[src/rtl/exp2_iter.sv]
// Iterative base-2 antilog: floor(2^e * (1 + f/2^F)), one left shift per clock.
// Operand and result both use valid/ready handshakes; overflow saturates to all ones.
module exp2_iter #(
    parameter int N = 8,
    parameter int M = 3,
    parameter int F = 4
) (
    input  logic         clk,
    input  logic         rst,
    input  logic         in_valid,
    output logic         in_ready,
    input  logic [M-1:0] exp_in,
    input  logic [F-1:0] frac_in,
    output logic         out_valid,
    input  logic         out_ready,
    output logic [N-1:0] result,
    output logic         exact,
    output logic         ovf
);

    localparam int AW = N + F;

    typedef enum logic [1:0] {
        IDLE  = 2'd0,
        SHIFT = 2'd1,
        DONE  = 2'd2
    } state_t;

    state_t        state_q, state_d;
    logic [AW-1:0] acc_q, acc_d;
    logic [M-1:0]  cnt_q, cnt_d;
    logic [N-1:0]  result_q, result_d;
    logic          exact_q, exact_d;
    logic          ovf_q, ovf_d;

    logic [AW-1:0] acc_load;
    logic [AW-1:0] acc_shl;
    logic          exp_big;

    // Operand with its implicit leading one, in the low F+1 bits of the accumulator.
    always_comb begin
        acc_load        = '0;
        acc_load[F:0]   = {1'b1, frac_in};
    end

    assign acc_shl = acc_q << 1;
    assign exp_big = int'(exp_in) >= N;

    always_comb begin
        state_d   = state_q;
        acc_d     = acc_q;
        cnt_d     = cnt_q;
        result_d  = result_q;
        exact_d   = exact_q;
        ovf_d     = ovf_q;
        in_ready  = 1'b0;
        out_valid = 1'b0;

        case (state_q)
            IDLE: begin
                in_ready = 1'b1;
                if (in_valid) begin
                    acc_d   = acc_load;
                    cnt_d   = exp_in;
                    exact_d = (frac_in == '0);
                    if (exp_big) begin
                        result_d = '1;
                        ovf_d    = 1'b1;
                        exact_d  = 1'b0;
                        state_d  = DONE;
                    end else if (exp_in == '0) begin
                        result_d = acc_load[AW-1:F];
                        ovf_d    = 1'b0;
                        state_d  = DONE;
                    end else begin
                        state_d = SHIFT;
                    end
                end
            end
            SHIFT: begin
                acc_d = acc_shl;
                cnt_d = cnt_q - M'(1);
                // e < N guarantees the leading one stays inside the accumulator.
                if (cnt_q == M'(1)) begin
                    result_d = acc_shl[AW-1:F];
                    ovf_d    = 1'b0;
                    state_d  = DONE;
                end
            end
            DONE: begin
                out_valid = 1'b1;
                if (out_ready) begin
                    state_d = IDLE;
                end
            end
            default: begin
                state_d = IDLE;
            end
        endcase
    end

    always_ff @(posedge clk) begin
        if (rst) begin
            state_q  <= IDLE;
            acc_q    <= '0;
            cnt_q    <= '0;
            result_q <= '0;
            exact_q  <= 1'b0;
            ovf_q    <= 1'b0;
        end else begin
            state_q  <= state_d;
            acc_q    <= acc_d;
            cnt_q    <= cnt_d;
            result_q <= result_d;
            exact_q  <= exact_d;
            ovf_q    <= ovf_d;
        end
    end

    assign result = result_q;
    assign exact  = exact_q;
    assign ovf    = ovf_q;

endmodule

[config.mk]
export PLATFORM = asap7
export DESIGN_NAME = exp2_iter
export DESIGN_NICKNAME = d
export VERILOG_FILES = /design/src/rtl/exp2_iter.sv
export SDC_FILE = /design/constraint.sdc
export NUM_CORES = 1
export LEC_CHECK = 0
export BUFFER_PORTS_ARGS = -buffer_cell BUFx2_ASAP7_75t_R
export CORE_UTILIZATION = 50
export CORNER = TC
export CTS_CLUSTER_SIZE = 28
export DETAILED_ROUTE_END_ITERATION = 8
export PLACE_DENSITY = 0.77
export RECOVER_POWER = 100
export SLEW_MARGIN = 20
export SYNTH_ARGS = -nofsm -noshare
export SYNTH_HDL_FRONTEND = slang
export SYNTH_SLANG_ARGS = --single-unit
[constraint.sdc]
# times in ps, capacitances in fF
create_clock -name clk -period 360 [get_ports clk]
set_input_delay 72 -clock clk [delete_from_list [all_inputs] [get_ports clk]]
set_output_delay 72 -clock clk [all_outputs]
set_load 3 [all_outputs]
# ---- Word-level counts from Yosys, hierarchy flattened
# Cells that the tools add are included.
# Widths: inputs -> output; s select.
dict set report word_totals {
  reg_bits 26
  output_inout_bits 12
}
dict set report classes {
  n_reduce_logical 8
  n_addsub 1
  eq_ne 7
  muxes 19
}
# operator count
set op_table {}
lappend op_table {{$mux 8} 3}
lappend op_table {{$pmux 11 s2} 1}
lappend op_table {{$pmux 8 s2} 1}
lappend op_table {{$mux 11} 1}
lappend op_table {{$mux 2} 4}
lappend op_table {{$ne 2x2->1 const B} 4}
lappend op_table {{$pmux 2 s3} 1}
lappend op_table {{$pmux 3 s2} 1}
lappend op_table {{$mux 1} 5}
lappend op_table {{$logic_not 4->1} 1}
lappend op_table {{$reduce_and 2->1} 2}
lappend op_table {{$reduce_and 4->1} 1}
lappend op_table {{$eq 3x1->1 const B} 1}
lappend op_table {{$logic_not 3->1} 1}
lappend op_table {{$mux 3} 1}
lappend op_table {{$reduce_and 3->1} 1}
lappend op_table {{$sub 3x1->3 const B} 1}
lappend op_table {{$eq 2x1->1 const B} 1}
lappend op_table {{$eq 2x2->1 const B} 1}
lappend op_table {{$logic_not 2->1} 1}
lappend op_table {{$pmux 1 s2} 1}
lappend op_table {{$reduce_bool 2->1} 1}

# ---- Depth between registers and ports, before layout
# Gate-level depths: netlist of run 1.
dict set report depth {
  ltp_word 4
  depth_mapped 7
}

# ---- Least setup slack after synthesis of run 1
# Ideal clock, no wire load.
dict set report synth_timing {
  path_kind {register to register}
  start {register state_q[1]}
  end {register result_q[1], in the netlist result[1]}
  path_buffers 1
  arrival_ps 202.0
  path_stages_with_launch 6
  t_required_ps 339.2
  slack_ps 137.2
  synth_period_minus_slack_ps 222.8
  setup_time_ps 20.8
  path_cell_list {DFFHQNx1 BUFx3 AND2x4 AOI221x1 OA21x2 NOR2x2}
}
dict set report synth_via {
  elab_chain_cells 3
  elab_cells_between_ends 8
  classes_between {eq/ne (4); mux (1); reduce/logical (3)}
}
# item line
set synth_rtl {}
lappend synth_rtl {{start: declaration} 29} ;# state_t state_q, state_d;
lappend synth_rtl {{start signal: assignment} 111} ;# state_q <= state_d;
lappend synth_rtl {{$eq 2x1->1 or $logic_not 2->1 (tied branches)} 59} ;# case (state_q)
lappend synth_rtl {{$ne 2x2->1 (no line) or $reduce_bool 2->1 (tied branches)} --}
lappend synth_rtl {{$reduce_and 4->1 (no line)} --}
lappend synth_rtl {{end signal: assignment} 114} ;# result_q <= result_d;
lappend synth_rtl {{end: declaration} 32} ;# logic [N-1:0] result_q, result_d;
# Parallel ways exist; a longest one is shown, timed or not.
# A chain may end at the register's enable or synchronous reset.

# ---- Worst setup path in the final report of run 1
dict set report layout_timing {
  start {register state_q[0]}
  end {register result_q[5], in the netlist result[5]}
}
# The elaborated chain is that of the path after synthesis.

==> results.txt, run 1 <==
----------------------------------------------------
[Floorplan]
  Die span in y ... between 7 and 8 um
  Area of the placeable core ... around 34 sq um
  Overall die area ... about 64 sq um
  Width of the die ... 7.998 um
  Boundary Pins ... 23
  Number of rows in the core area ... 21
  Initial Utilization ... 53.42%

[Drt]
  Total M3 wirelength after detailed routing ... 145 um
  Total wire length after detailed routing ... around 290 um
  Iteration-0 DRC Markers ... 30
  Post-route DRC ... 0
  Average vias per placed instance ... just over 6
  M4 wirelength from detailed routing ... 21 um
  Drt wl/cell ... ~1.5 um
  Highest routed layer ... M5
  Number of nets with antenna violations after routing ... 0
  Post-route M2 wirelength ... 114 um
  Vias ... 1212
  First-pass iteration count of the detailed router ... 2

[Power and ir drop]
  Pwr per Cell Area ... a little over 10000 nW/um^2
  Worst supply voltage drop on vdd ... 2.469 mV
  Proportion of power drawn by flip-flops and latches ... 48.9%
  Power consumption ... 213.0 uW
  Cell-internal power ... between 100 and 150 uW
  Part of the power in the clock network ... a little over a fifth
  Proportion of total power due to net switching ... around a third
  Pleak ... 17.29 nW
  Switch Pwr ... approximately 71 uW
  Combinational cell fraction of total power ... between 20% and 30%

[Synth]
  Proportion of synthesized chip area in sequential cells ... about two fifths
  Most used flip-flop cell after synthesis ... DFFHQNx1
  Top cells by area in the synthesized netlist ... DFFHQNx1 41%, NOR2x2 5.7%, INVx1 5.3%
  Distinct cell type count of the synthesized netlist ... 25
  Register bit total from synthesis ... 25
  Instance count of the mapped netlist ... 137
  Number of warning messages in the yosys log ... 1
  Net count after synthesis ... roughly 150
  Synth area leader ... DFFHQNx1
  Post-Syn Area ... 17.99 sq um
  Fraction of synthesized cell area taken by the top area cell type ... approximately two fifths
  Fraction of registers with async set/reset ... 0%
  Mean post-synth cell area ... about 0.13 sq um

[Global routing]
  Wire length of the first global-routing pass ... between 500 and 600 um
  Remaining global-route overflow ... 0
  Total global routing track utilization ... under 10%
  Pin count of the biggest net entering global routing ... 15
  Number of global-route vias before repair ... 1172

[Layout]
  Number of nets at the end of the flow ... between 150 and 200
  Total of fill cells in the finished design ... about 200
  Number of diodes added for antenna fixing ... 0
  Layout area overhead ... 14.34%
  Ratio of cells with drive above 1 in the final layout ... a little under two fifths

[Clock tree]
  Maximum level of the CTS H-tree ... 1
  Number of gates resized after CTS ... 0
  Cts bufs inserted ... 3
  Clock transition time at the flip-flop clock pins of the worst setup and hold paths ... ~42 ps
  Clock tree from TritonCTS ... built
  Setup Fix Bufs, Post-CTS ... 0
  Clock Path Buffers ... 2
  CTS Root Cell ... BUFx2
  Worst skew pair latency ... 50 ps
  TritonCTS Sinks ... 25
  Hold buffers post-CTS ... 0

[Critical path]
  Highest fanout seen on the critical path ... 14
  Sort of element at the start of the critical path ... register
  Depth of the most critical reg-to-reg path ... 6
  Endpoint required time on the critical path ... between 300 and 400 ps
  CP Capture Type ... register
  Signal arrival time at the worst endpoint ... about 360 ps
  Worst setup path category ... register to register

[Timing]
  Max Slew Vio Count ... 0
  Worst hold slack ... ~54 ps
  Post-route fraction of the period consumed by the critical path ... about nine tenths
  Clock tree skew after final layout ... between 4 and 5 ps
  RSZ-0062 raised after global routing ... false
  Final Hold Viols ... 0
  Setup violations, final ... 0
  Setup tns final ... 0 ps
  Slew at the pin closest to its max-slew limit ... 104.3 ps
  Final period demand of the worst path ... 317.3 ps
  Maximum clock frequency ... around 3200 MHz
  Slew margin rel. ... about two thirds

[Placed design]
  Placer Congestion ... 0.4819
  HPWL Detailed ... roughly 230 um
  # port buffers ... 21

[Min path]
  Number of cells on the worst hold path ... 3
  Hold Crit Class ... input pin to register

[Outcome]
  Status ... finished clean

[Flow run]
  # Max-Cap Violations ... 0

----------------------------------------------------
[power by group through the flow]
stage | clock network [mW] | logic, mW | registers [mW]
final | 0.0452 | 0.0636 | 0.104
after detailed placement | 0 | 0.0642 | 0.109
after floorplan | 0 | 0.0620 | 0.104
after global placement | 0 | 0.0634 | 0.108
after global routing | 0.0483 | 0.0668 | 0.105
after CTS | 0.0458 | 0.0644 | 0.105
[cells in the mapped netlist, drive strengths merged (5+ instances only)]
cell,instances
BUF,8
OA211,5
NAND2,6
AO21,5
AND3,5
AND2,10
NOR2,9
OA21,9
INV,23
DFFHQN,25
OAI22,6
OR3,10
[stage by stage]
step           util [%]  setup slack (ps)  cells  cell area (sq um)
6_report          61.08             42.74    198              20.57
5_1_grt           61.08             32.59    198              20.57
4_1_cts           61.26             45.71    198              20.63
3_5_place_dp      60.00             83.17    194              20.21
3_3_place_gp      60.00             87.39    194              20.21
2_1_floorplan         -             137.2    137              17.99
[cell families (layout without fill, tap and decap cells)]
logic type	after synthesis	count (layout)	synth area share, %
AO/OA/AOI/OAI	36	36	24.72
buffers and inverters	31	50	9.806
AND/OR/NAND/NOR	44	44	24.72
flip-flops	25	25	40.52
other	1	1	0.2431
[registers in the layout, indices dropped and copies added, names as in the netlist]
register  flops
acc_q        11
state_q       2
result        8
exact         1
cnt_q         3
[worst max-delay path, cell delays in order, from the launching register on]
cell and delay, ps:
DFFHQNx1 89, INVx1 50, NAND2x1 40, BUFx2 53
OR3x1 38, OA21x2 22, NOR2x2 10
[final cells by class]
cell class	count	area [sq um]	share of cell area [%]
clock buffer	4	0.4228	2.055
inverter	23	1.006	4.890
multi-input combinational	80	8.894	43.23
sequential	25	7.290	35.44
tap	42	1.225	5.953
tie	1	0.04374	0.2126
timing repair buffer	23	1.691	8.221
[path summary, 6_finish.rpt]
check,startpoint,slack [ps],to
min reg2reg,acc_q[2],57,acc_q[2]
max reg2reg,state_q[0],43,result[5]
max,state_q[0],43,result[5]
min,exp_in[0],54,cnt_q[0]
[cells in the final DEF, fill, tap and decap left out, types with 6 or more instances in the layout]
cell type | Yosys | layout
AND2x2 | 8 | 8
BUFx2 | 3 | 25
DFFHQNx1 | 25 | 25
INVx1 | 22 | 23
NAND2x1 | 6 | 6
NOR2x2 | 7 | 7
OA21x2 | 9 | 9
OAI22x1 | 6 | 6
OR3x1 | 10 | 10
[layer usage]
layer | GRT usage, % | vias to the layer above
M5 | 2.633 | 0
M6 | 0 | 0
M4 | 1.823 | 19
M1 | - | 501
M7 | 0 | -
M3 | 12.18 | 68
M2 | 13.10 | 624
Power figures use the tool's default switching activity.
==> run 2: changes to the inputs <==
==> constraint.sdc (replaced) <==
# times in ps, capacitances in fF
create_clock -name clk -period 370 [get_ports clk]
set_input_delay 74 -clock clk [delete_from_list [all_inputs] [get_ports clk]]
set_output_delay 74 -clock clk [all_outputs]
set_load 3 [all_outputs]
==> run 2 against run 1 <==
Net effect: first-iteration DRC count shrank 57%; sequential share of layout area down 0.40 points; via count rose by 2.1%; fmax is 0.36% lower; clock skew grew 0.16 ps; combinational power is 3% lower; die area unchanged; clock-buffer cell count unchanged; register-to-register slack better by 9 ps; design area rose by 1.1%; flip-flop and latch count unchanged.
==> results.txt, run 2 (same netlist as run 1, synthesis figures left out) <==
----------------------------------------------------
[Outcome]
  Status ... finished clean

[Floorplan]
  Initial Utilization ... 53.42% (unchanged)
  Boundary Pins ... 23 (unchanged)
  Number of rows in the core area ... 21 (unchanged)
  Die span in y ... 7.998 um (unchanged)
  Area of the placeable core ... 33.68 sq um (unchanged)
  Overall die area ... 63.97 sq um (unchanged)
  Width of the die ... 7.998 um (unchanged)

[Global routing]
  Total global routing track utilization ... 5.938% (-0.13 points)
  Pin count of the biggest net entering global routing ... 16 (+1)
  Remaining global-route overflow ... 0 (unchanged)
  Number of global-route vias before repair ... 1181 (+0.77%)
  Wire length of the first global-routing pass ... 505 um (-0.79%)

[Critical path]
  CP Capture Type ... register
  Sort of element at the start of the critical path ... register
  Endpoint required time on the critical path ... 410 ps (+11 ps)
  Worst setup path category ... register to register
  Signal arrival time at the worst endpoint ... 358 ps (+2 ps)
  Highest fanout seen on the critical path ... 14 (unchanged)

[Power and ir drop]
  Pleak ... 17.70 nW (+2.4%)
  Switch Pwr ... 70.10 uW (-1.2%)
  Cell-internal power ... 153.7 uW (+8.1%)
  Worst supply voltage drop on vdd ... 2.749 mV (+11%)
  Proportion of power drawn by flip-flops and latches ... 45.2% (-3.7 points)
  Part of the power in the clock network ... 27.2% (+6.0 points)
  Combinational cell fraction of total power ... 27.6% (-2.3 points)
  Proportion of total power due to net switching ... 31.33% (-2.0 points)
  Pwr per Cell Area ... 10760 nW/um^2 (+3.9%)

[Timing]
  Slew margin rel. ... 69.00% (+1.6 points)
  RSZ-0062 raised after global routing ... false
  Clock tree skew after final layout ... 5.105 ps (+0.1625 ps)
  Maximum clock frequency ... 3141 MHz (-0.36%)
  Max Slew Vio Count ... 0 (unchanged)
  Slew at the pin closest to its max-slew limit ... 99.21 ps (-5.076 ps)
  Setup violations, final ... 0 (unchanged)
  Final period demand of the worst path ... 318.4 ps (+1.157 ps)
  Worst hold slack ... 54.67 ps (+0.4696 ps)
  Final Hold Viols ... 0 (unchanged)
  Setup tns final ... 0 ps (unchanged)
  Post-route fraction of the period consumed by the critical path ... 86.06% (-2.1 points)

[Clock tree]
  Hold buffers post-CTS ... 0 (unchanged)
  Clock Path Buffers ... 2 (unchanged)
  Maximum level of the CTS H-tree ... 1 (unchanged)
  TritonCTS Sinks ... 25 (unchanged)
  Setup Fix Bufs, Post-CTS ... 0 (unchanged)
  CTS Root Cell ... BUFx2
  Clock transition time at the flip-flop clock pins of the worst setup and hold paths ... 44 ps (+2 ps)
  Cts bufs inserted ... 3 (unchanged)
  Number of gates resized after CTS ... 0 (unchanged)
  Worst skew pair latency ... 51 ps (about the same)
  Clock tree from TritonCTS ... built

[Drt]
  First-pass iteration count of the detailed router ... 3 (+1)
  Total M3 wirelength after detailed routing ... 146 um (+0.69%)
  Vias ... 1238 (+2.1%)
  Post-route DRC ... 0 (unchanged)
  Post-route M2 wirelength ... 114 um (unchanged)
  Drt wl/cell ... 1.475 um (-0.68%)
  Number of nets with antenna violations after routing ... 0 (unchanged)
  M4 wirelength from detailed routing ... 18 um (-14%)
  Total wire length after detailed routing ... 292 um (-0.68%)
  Average vias per placed instance ... 6.253 (+2.1%)
  Iteration-0 DRC Markers ... 13 (-57%)

[Placed design]
  # port buffers ... 21 (unchanged)
  Number of cells after detailed placement ... 194 (unchanged)
  HPWL Detailed ... 220.3 um (-2.4%)
  Placer Congestion ... 0.4826 (+0.15%)

[Layout]
  Layout area overhead ... 15.64%
  Number of diodes added for antenna fixing ... 0 (unchanged)
  Number of nets at the end of the flow ... 168 (unchanged)
  Combined area of the multi-input logic cells ... 8.894 sq um (unchanged)
  Total of fill cells in the finished design ... 194 (-3.5%)
  Ratio of cells with drive above 1 in the final layout ... 37.18% (unchanged)
  Register with the most flip-flops ... acc_q
  Layout Utilization ... 61.77% (+0.69 points)
  Non-filler cells, final ... 198 (unchanged)
  Sequential Area ... 7.290 sq um (unchanged)
  Max reg flops ... 11 (unchanged)
  Top library cells by usage in the layout, fill and taps aside ... 25 x DFFHQNx1, 25 x BUFx2, 23 x INVx1, 10 x OR3x1, 9 x OA21x2

[Min path]
  Hold Crit Class ... input pin to register

[Flow run]
  # Max-Cap Violations ... 0 (unchanged)

----------------------------------------------------
## run 2: cell type report
class | count | share of cell area, %
tie | 1 | 0.2102
timing repair buffer | 23 | 8.129
sequential | 25 | 35.04
clock buffer | 4 | 3.153
tap | 42 | 5.886
inverter | 23 | 4.835
multi-input combinational | 80 | 42.75
## run 2: metal layers
| layer | GRT usage, % | share of wire [%] | vias to the layer above |
|---|---|---|---|
| M1 | - | - | 501 |
| M2 | 12.69 | 39 | 656 |
| M3 | 11.99 | 50 | 62 |
| M4 | 1.760 | 6.2 | 19 |
| M5 | 2.633 | 4.5 | 0 |
| M6 | 0 | 0 | 0 |
| M7 | 0 | 0 | - |
## run 2: metrics by stage
stage                     worst slack, ps  power (mW)  cell area (sq um)
after floorplan                     147.2      0.1614              17.99
after global placement              97.64      0.1670              20.21
after detailed placement            94.17      0.1678              20.21
after CTS                           53.30      0.2257              20.86
after global routing                42.26      0.2304              20.81
final                               51.59      0.2238              20.81
## run 2: final timing paths
| check | end | from | slack, ps | cells past startpoint |
|---|---|---|---|---|
| max | result[5] | state_q[0] | 52 | 6 |
| min | cnt_q[0] | exp_in[0] | 55 | 3 |
| max reg2reg | result[5] | state_q[0] | 52 | 6 |
| min reg2reg | acc_q[1] | acc_q[1] | 57 | 1 |
## run 2: worst max-delay path: stages, from the launching register on
cell	delay [ps]
DFFHQNx1	90
INVx1	50
NAND2x1	40
BUFx2	53
OR3x1	38
OA21x2	22
NOR2x2	10
## run 2: power by group through the flow
stage	sequential [mW]	clock, mW	combinational, mW
after floorplan	0.101	0	0.0603
after global placement	0.105	0	0.0616
after detailed placement	0.105	0	0.0623
after CTS	0.102	0.0613	0.0626
after global routing	0.102	0.0633	0.0651
final	0.101	0.0608	0.0618
==> run 3: changes to the inputs <==
--- a/config.mk
+++ b/config.mk
@@ -10,7 +10,7 @@
 export CORNER = TC
 export CTS_CLUSTER_SIZE = 28
 export DETAILED_ROUTE_END_ITERATION = 8
-export PLACE_DENSITY = 0.77
+export PLACE_DENSITY = 0.83
 export RECOVER_POWER = 100
 export SLEW_MARGIN = 20
 export SYNTH_ARGS = -nofsm -noshare
==> run 3 against run 2 <==
Net effect: via count shrank 3.2%; critical path depth shrank 3; largest cell class unchanged; clock skew grew 0.26 ps; first-iteration DRC count grew to 2.8 times the previous value; combinational power is essentially flat; die area is the same; critical endpoint is now out_valid; setup slack lost 1.3 ps; core utilization shrank 0.26 points; fmax shrank 0.41%; register-to-register slack gained 6 ps; critical path type is now register to output pin; sequential share of layout area grew 0.15 points.
==> results.txt, run 3 (same netlist as run 1, synthesis figures left out) <==
----------------------------------------------------
[Outcome]
  Status ... finished clean

[Layout]
  Max reg flops ... 11 (unchanged)
  Number of diodes added for antenna fixing ... 0 (unchanged)
  Ratio of cells with drive above 1 in the final layout ... 36.77% (-0.41 points)
  Total of fill cells in the finished design ... 188 (-3.1%)
  Layout area overhead ... 15.15%
  Top library cells by usage in the layout, fill and taps aside ... 25 x DFFHQNx1, 25 x BUFx2, 23 x INVx1, 10 x OR3x1, 9 x OA21x2
  Non-filler cells, final ... 197 (-0.51%)
  Register with the most flip-flops ... acc_q
  Non-Filler Cell Area, Final ... 20.72 sq um (-0.42%)
  Layout Utilization ... 61.52% (-0.26 points)
  Number of nets at the end of the flow ... 167 (-0.60%)

[Floorplan]
  Area of the placeable core ... 33.68 sq um (unchanged)
  Die span in y ... 7.998 um (unchanged)
  Number of rows in the core area ... 21 (unchanged)
  Overall die area ... 63.97 sq um (unchanged)
  Initial Utilization ... 53.42% (unchanged)
  Boundary Pins ... 23 (unchanged)
  Width of the die ... 7.998 um (unchanged)

[Clock tree]
  Clock tree from TritonCTS ... built
  Setup Fix Bufs, Post-CTS ... 0 (unchanged)
  Worst skew pair latency ... 52 ps (about the same)
  Cts bufs inserted ... 3 (unchanged)
  Clock Path Buffers ... 2 (unchanged)
  CTS Root Cell ... BUFx2
  Number of gates resized after CTS ... 0 (unchanged)
  Maximum level of the CTS H-tree ... 1 (unchanged)
  Hold buffers post-CTS ... 0 (unchanged)
  Clock transition time at the flip-flop clock pins of the worst setup and hold paths ... 46 ps (+2 ps)
  TritonCTS Sinks ... 25 (unchanged)

[Critical path]
  Critical Path Slowest Stage Cell ... DFFHQNx1
  Critical Path, Cell by Cell ... INVx1, AND2x2, BUFx2
  Critical path's top delay family ... flip-flops
  Sort of element at the start of the critical path ... register
  CP Capture Type ... output pin
  Depth of the most critical reg-to-reg path ... 5 (-1)
  Signal arrival time at the worst endpoint ... 246 ps (-112 ps)
  R2r startpoint ... state_q[0]
  Endpoint required time on the critical path ... 296 ps (-114 ps)
  Highest fanout seen on the critical path ... 11 (-3)
  WP buf/inv ... 2 (unchanged)
  Worst setup path category ... register to output pin
  Reg-to-reg endpoint ... acc_q[3]
  Slowest Stage Delay on Critical Path ... 98 ps (+9 ps)
  Flop-to-flop setup slack ... 58 ps (+6 ps)
  Worst setup path startpoint ... state_q[1]

[Power and ir drop]
  Proportion of power drawn by flip-flops and latches ... 45.3% (about the same)
  Cell-internal power ... 153.6 uW (about the same)
  Combinational cell fraction of total power ... 27.5% (about the same)
  Pleak ... 17.59 nW (-0.58%)
  Pwr per Cell Area ... 10820 nW/um^2 (+0.61%)
  Switch Pwr ... 70.56 uW (+0.66%)
  Worst supply voltage drop on vdd ... 2.423 mV (-12%)
  Part of the power in the clock network ... 27.2% (about the same)
  Proportion of total power due to net switching ... 31.47% (+0.15 points)
  Power consumption ... 224.2 uW (+0.19%)

[Min path]
  Number of cells on the worst hold path ... 4 (+1)
  Hold Crit Class ... input pin to register
  Capture endpoint of the worst hold path ... state_q[0]
  Startpoint of the lowest-slack hold path ... out_ready

[Timing]
  Post-route fraction of the period consumed by the critical path ... 86.41% (+0.35 points)
  Slew margin rel. ... 56.01% (-13 points)
  RSZ-0062 raised after global routing ... false
  Worst hold slack ... 53.39 ps (-1.286 ps)
  Clock tree skew after final layout ... 5.361 ps (+0.2553 ps)
  Final Hold Viols ... 0 (unchanged)
  Slew at the pin closest to its max-slew limit ... 140.8 ps (+41.55 ps)
  Setup violations, final ... 0 (unchanged)
  Setup tns final ... 0 ps (unchanged)
  Final period demand of the worst path ... 319.7 ps (+1.311 ps)
  Max Slew Vio Count ... 0 (unchanged)
  Worst setup margin ... 50.28 ps (-1.311 ps)
  Maximum clock frequency ... 3128 MHz (-0.41%)

[Placed design]
  Placement Cell Area ... 20.12 sq um (-0.43%)
  HPWL Detailed ... 225.7 um (+2.5%)
  # port buffers ... 21 (unchanged)
  Placer Congestion ... 0.4955 (+2.7%)
  Post-placement setup slack ... 94.71 ps (+0.5477 ps)
  Number of cells after detailed placement ... 193 (-0.52%)

[Global routing]
  Pin count of the biggest net entering global routing ... 19 (+3)
  Number of global-route vias before repair ... 1151 (-2.5%)
  Wire length of the first global-routing pass ... 497 um (-1.6%)
  Remaining global-route overflow ... 0 (unchanged)
  Total global routing track utilization ... 5.935% (about the same)

[Drt]
  Drt wl/cell ... 1.487 um (+0.85%)
  Vias ... 1198 (-3.2%)
  Post-route M2 wirelength ... 117 um (+2.6%)
  First-pass iteration count of the detailed router ... 3 (unchanged)
  Iteration-0 DRC Markers ... 37 (+24)
  Number of nets with antenna violations after routing ... 0 (unchanged)
  Post-route DRC ... 0 (unchanged)
  Total wire length after detailed routing ... 293 um (+0.34%)
  Average vias per placed instance ... 6.081 (-2.7%)
  M4 wirelength from detailed routing ... 29 um (+61%)
  Total M3 wirelength after detailed routing ... 136 um (-6.8%)

[Flow run]
  # Max-Cap Violations ... 0 (unchanged)

----------------------------------------------------
-- run 3: changes by cell type in the layout (fill, tap and decap cells not counted), sizes merged --
cell  change
BUF       -1
-- run 3: worst max-delay path by stage --
| stage | to | slack, ps | cells past startpoint |
|---|---|---|---|
| detailed placement | acc_q[2] | 95 | 5 |
| floorplan | result[1] | 147 | 5 |
| CTS | out_valid | 51 | 3 |
| global route | out_valid | 42 | 3 |
| global placement | acc_q[3] | 101 | 5 |
| finish | out_valid | 50 | 3 |
-- run 3: power by group through the flow --
stage / sequential, mW / combinational [mW] / clock [mW]
global placement: 0.105 / 0.0613 / 0
detailed placement: 0.106 / 0.0624 / 0
finish: 0.101 / 0.0618 / 0.0610
floorplan: 0.101 / 0.0603 / 0
CTS: 0.102 / 0.0625 / 0.0611
global route: 0.102 / 0.0649 / 0.0637
-- run 3: worst register-to-register path: stages, from the launching register on --
cell,delay (ps)
DFFHQNx1,93
INVx1,48
NAND2x1,80
NAND2x1,18
OA211x2,43
AOI211x1,16
-- run 3: per-layer routing --
layer  GRT usage, %  part of all wire (%)  up-vias
M7                0                     0        -
M6                0                     0        0
M5            2.172                   2.7        0
M4            2.640                   9.9       12
M3            11.11                    46       58
M2            13.28                    40      629
M1                -                     -      499
-- run 3: cell type report --
class | instances | area [sq um] | share of cell area, %
Multi-Input combinational cell | 80 | 8.894 | 42.93
Sequential cell | 25 | 7.290 | 35.19
Timing Repair Buffer | 22 | 1.604 | 7.741
Tap cell | 42 | 1.225 | 5.911
Inverter | 23 | 1.006 | 4.856
Clock buffer | 4 | 0.6561 | 3.167
Tie cell | 1 | 0.04374 | 0.2111
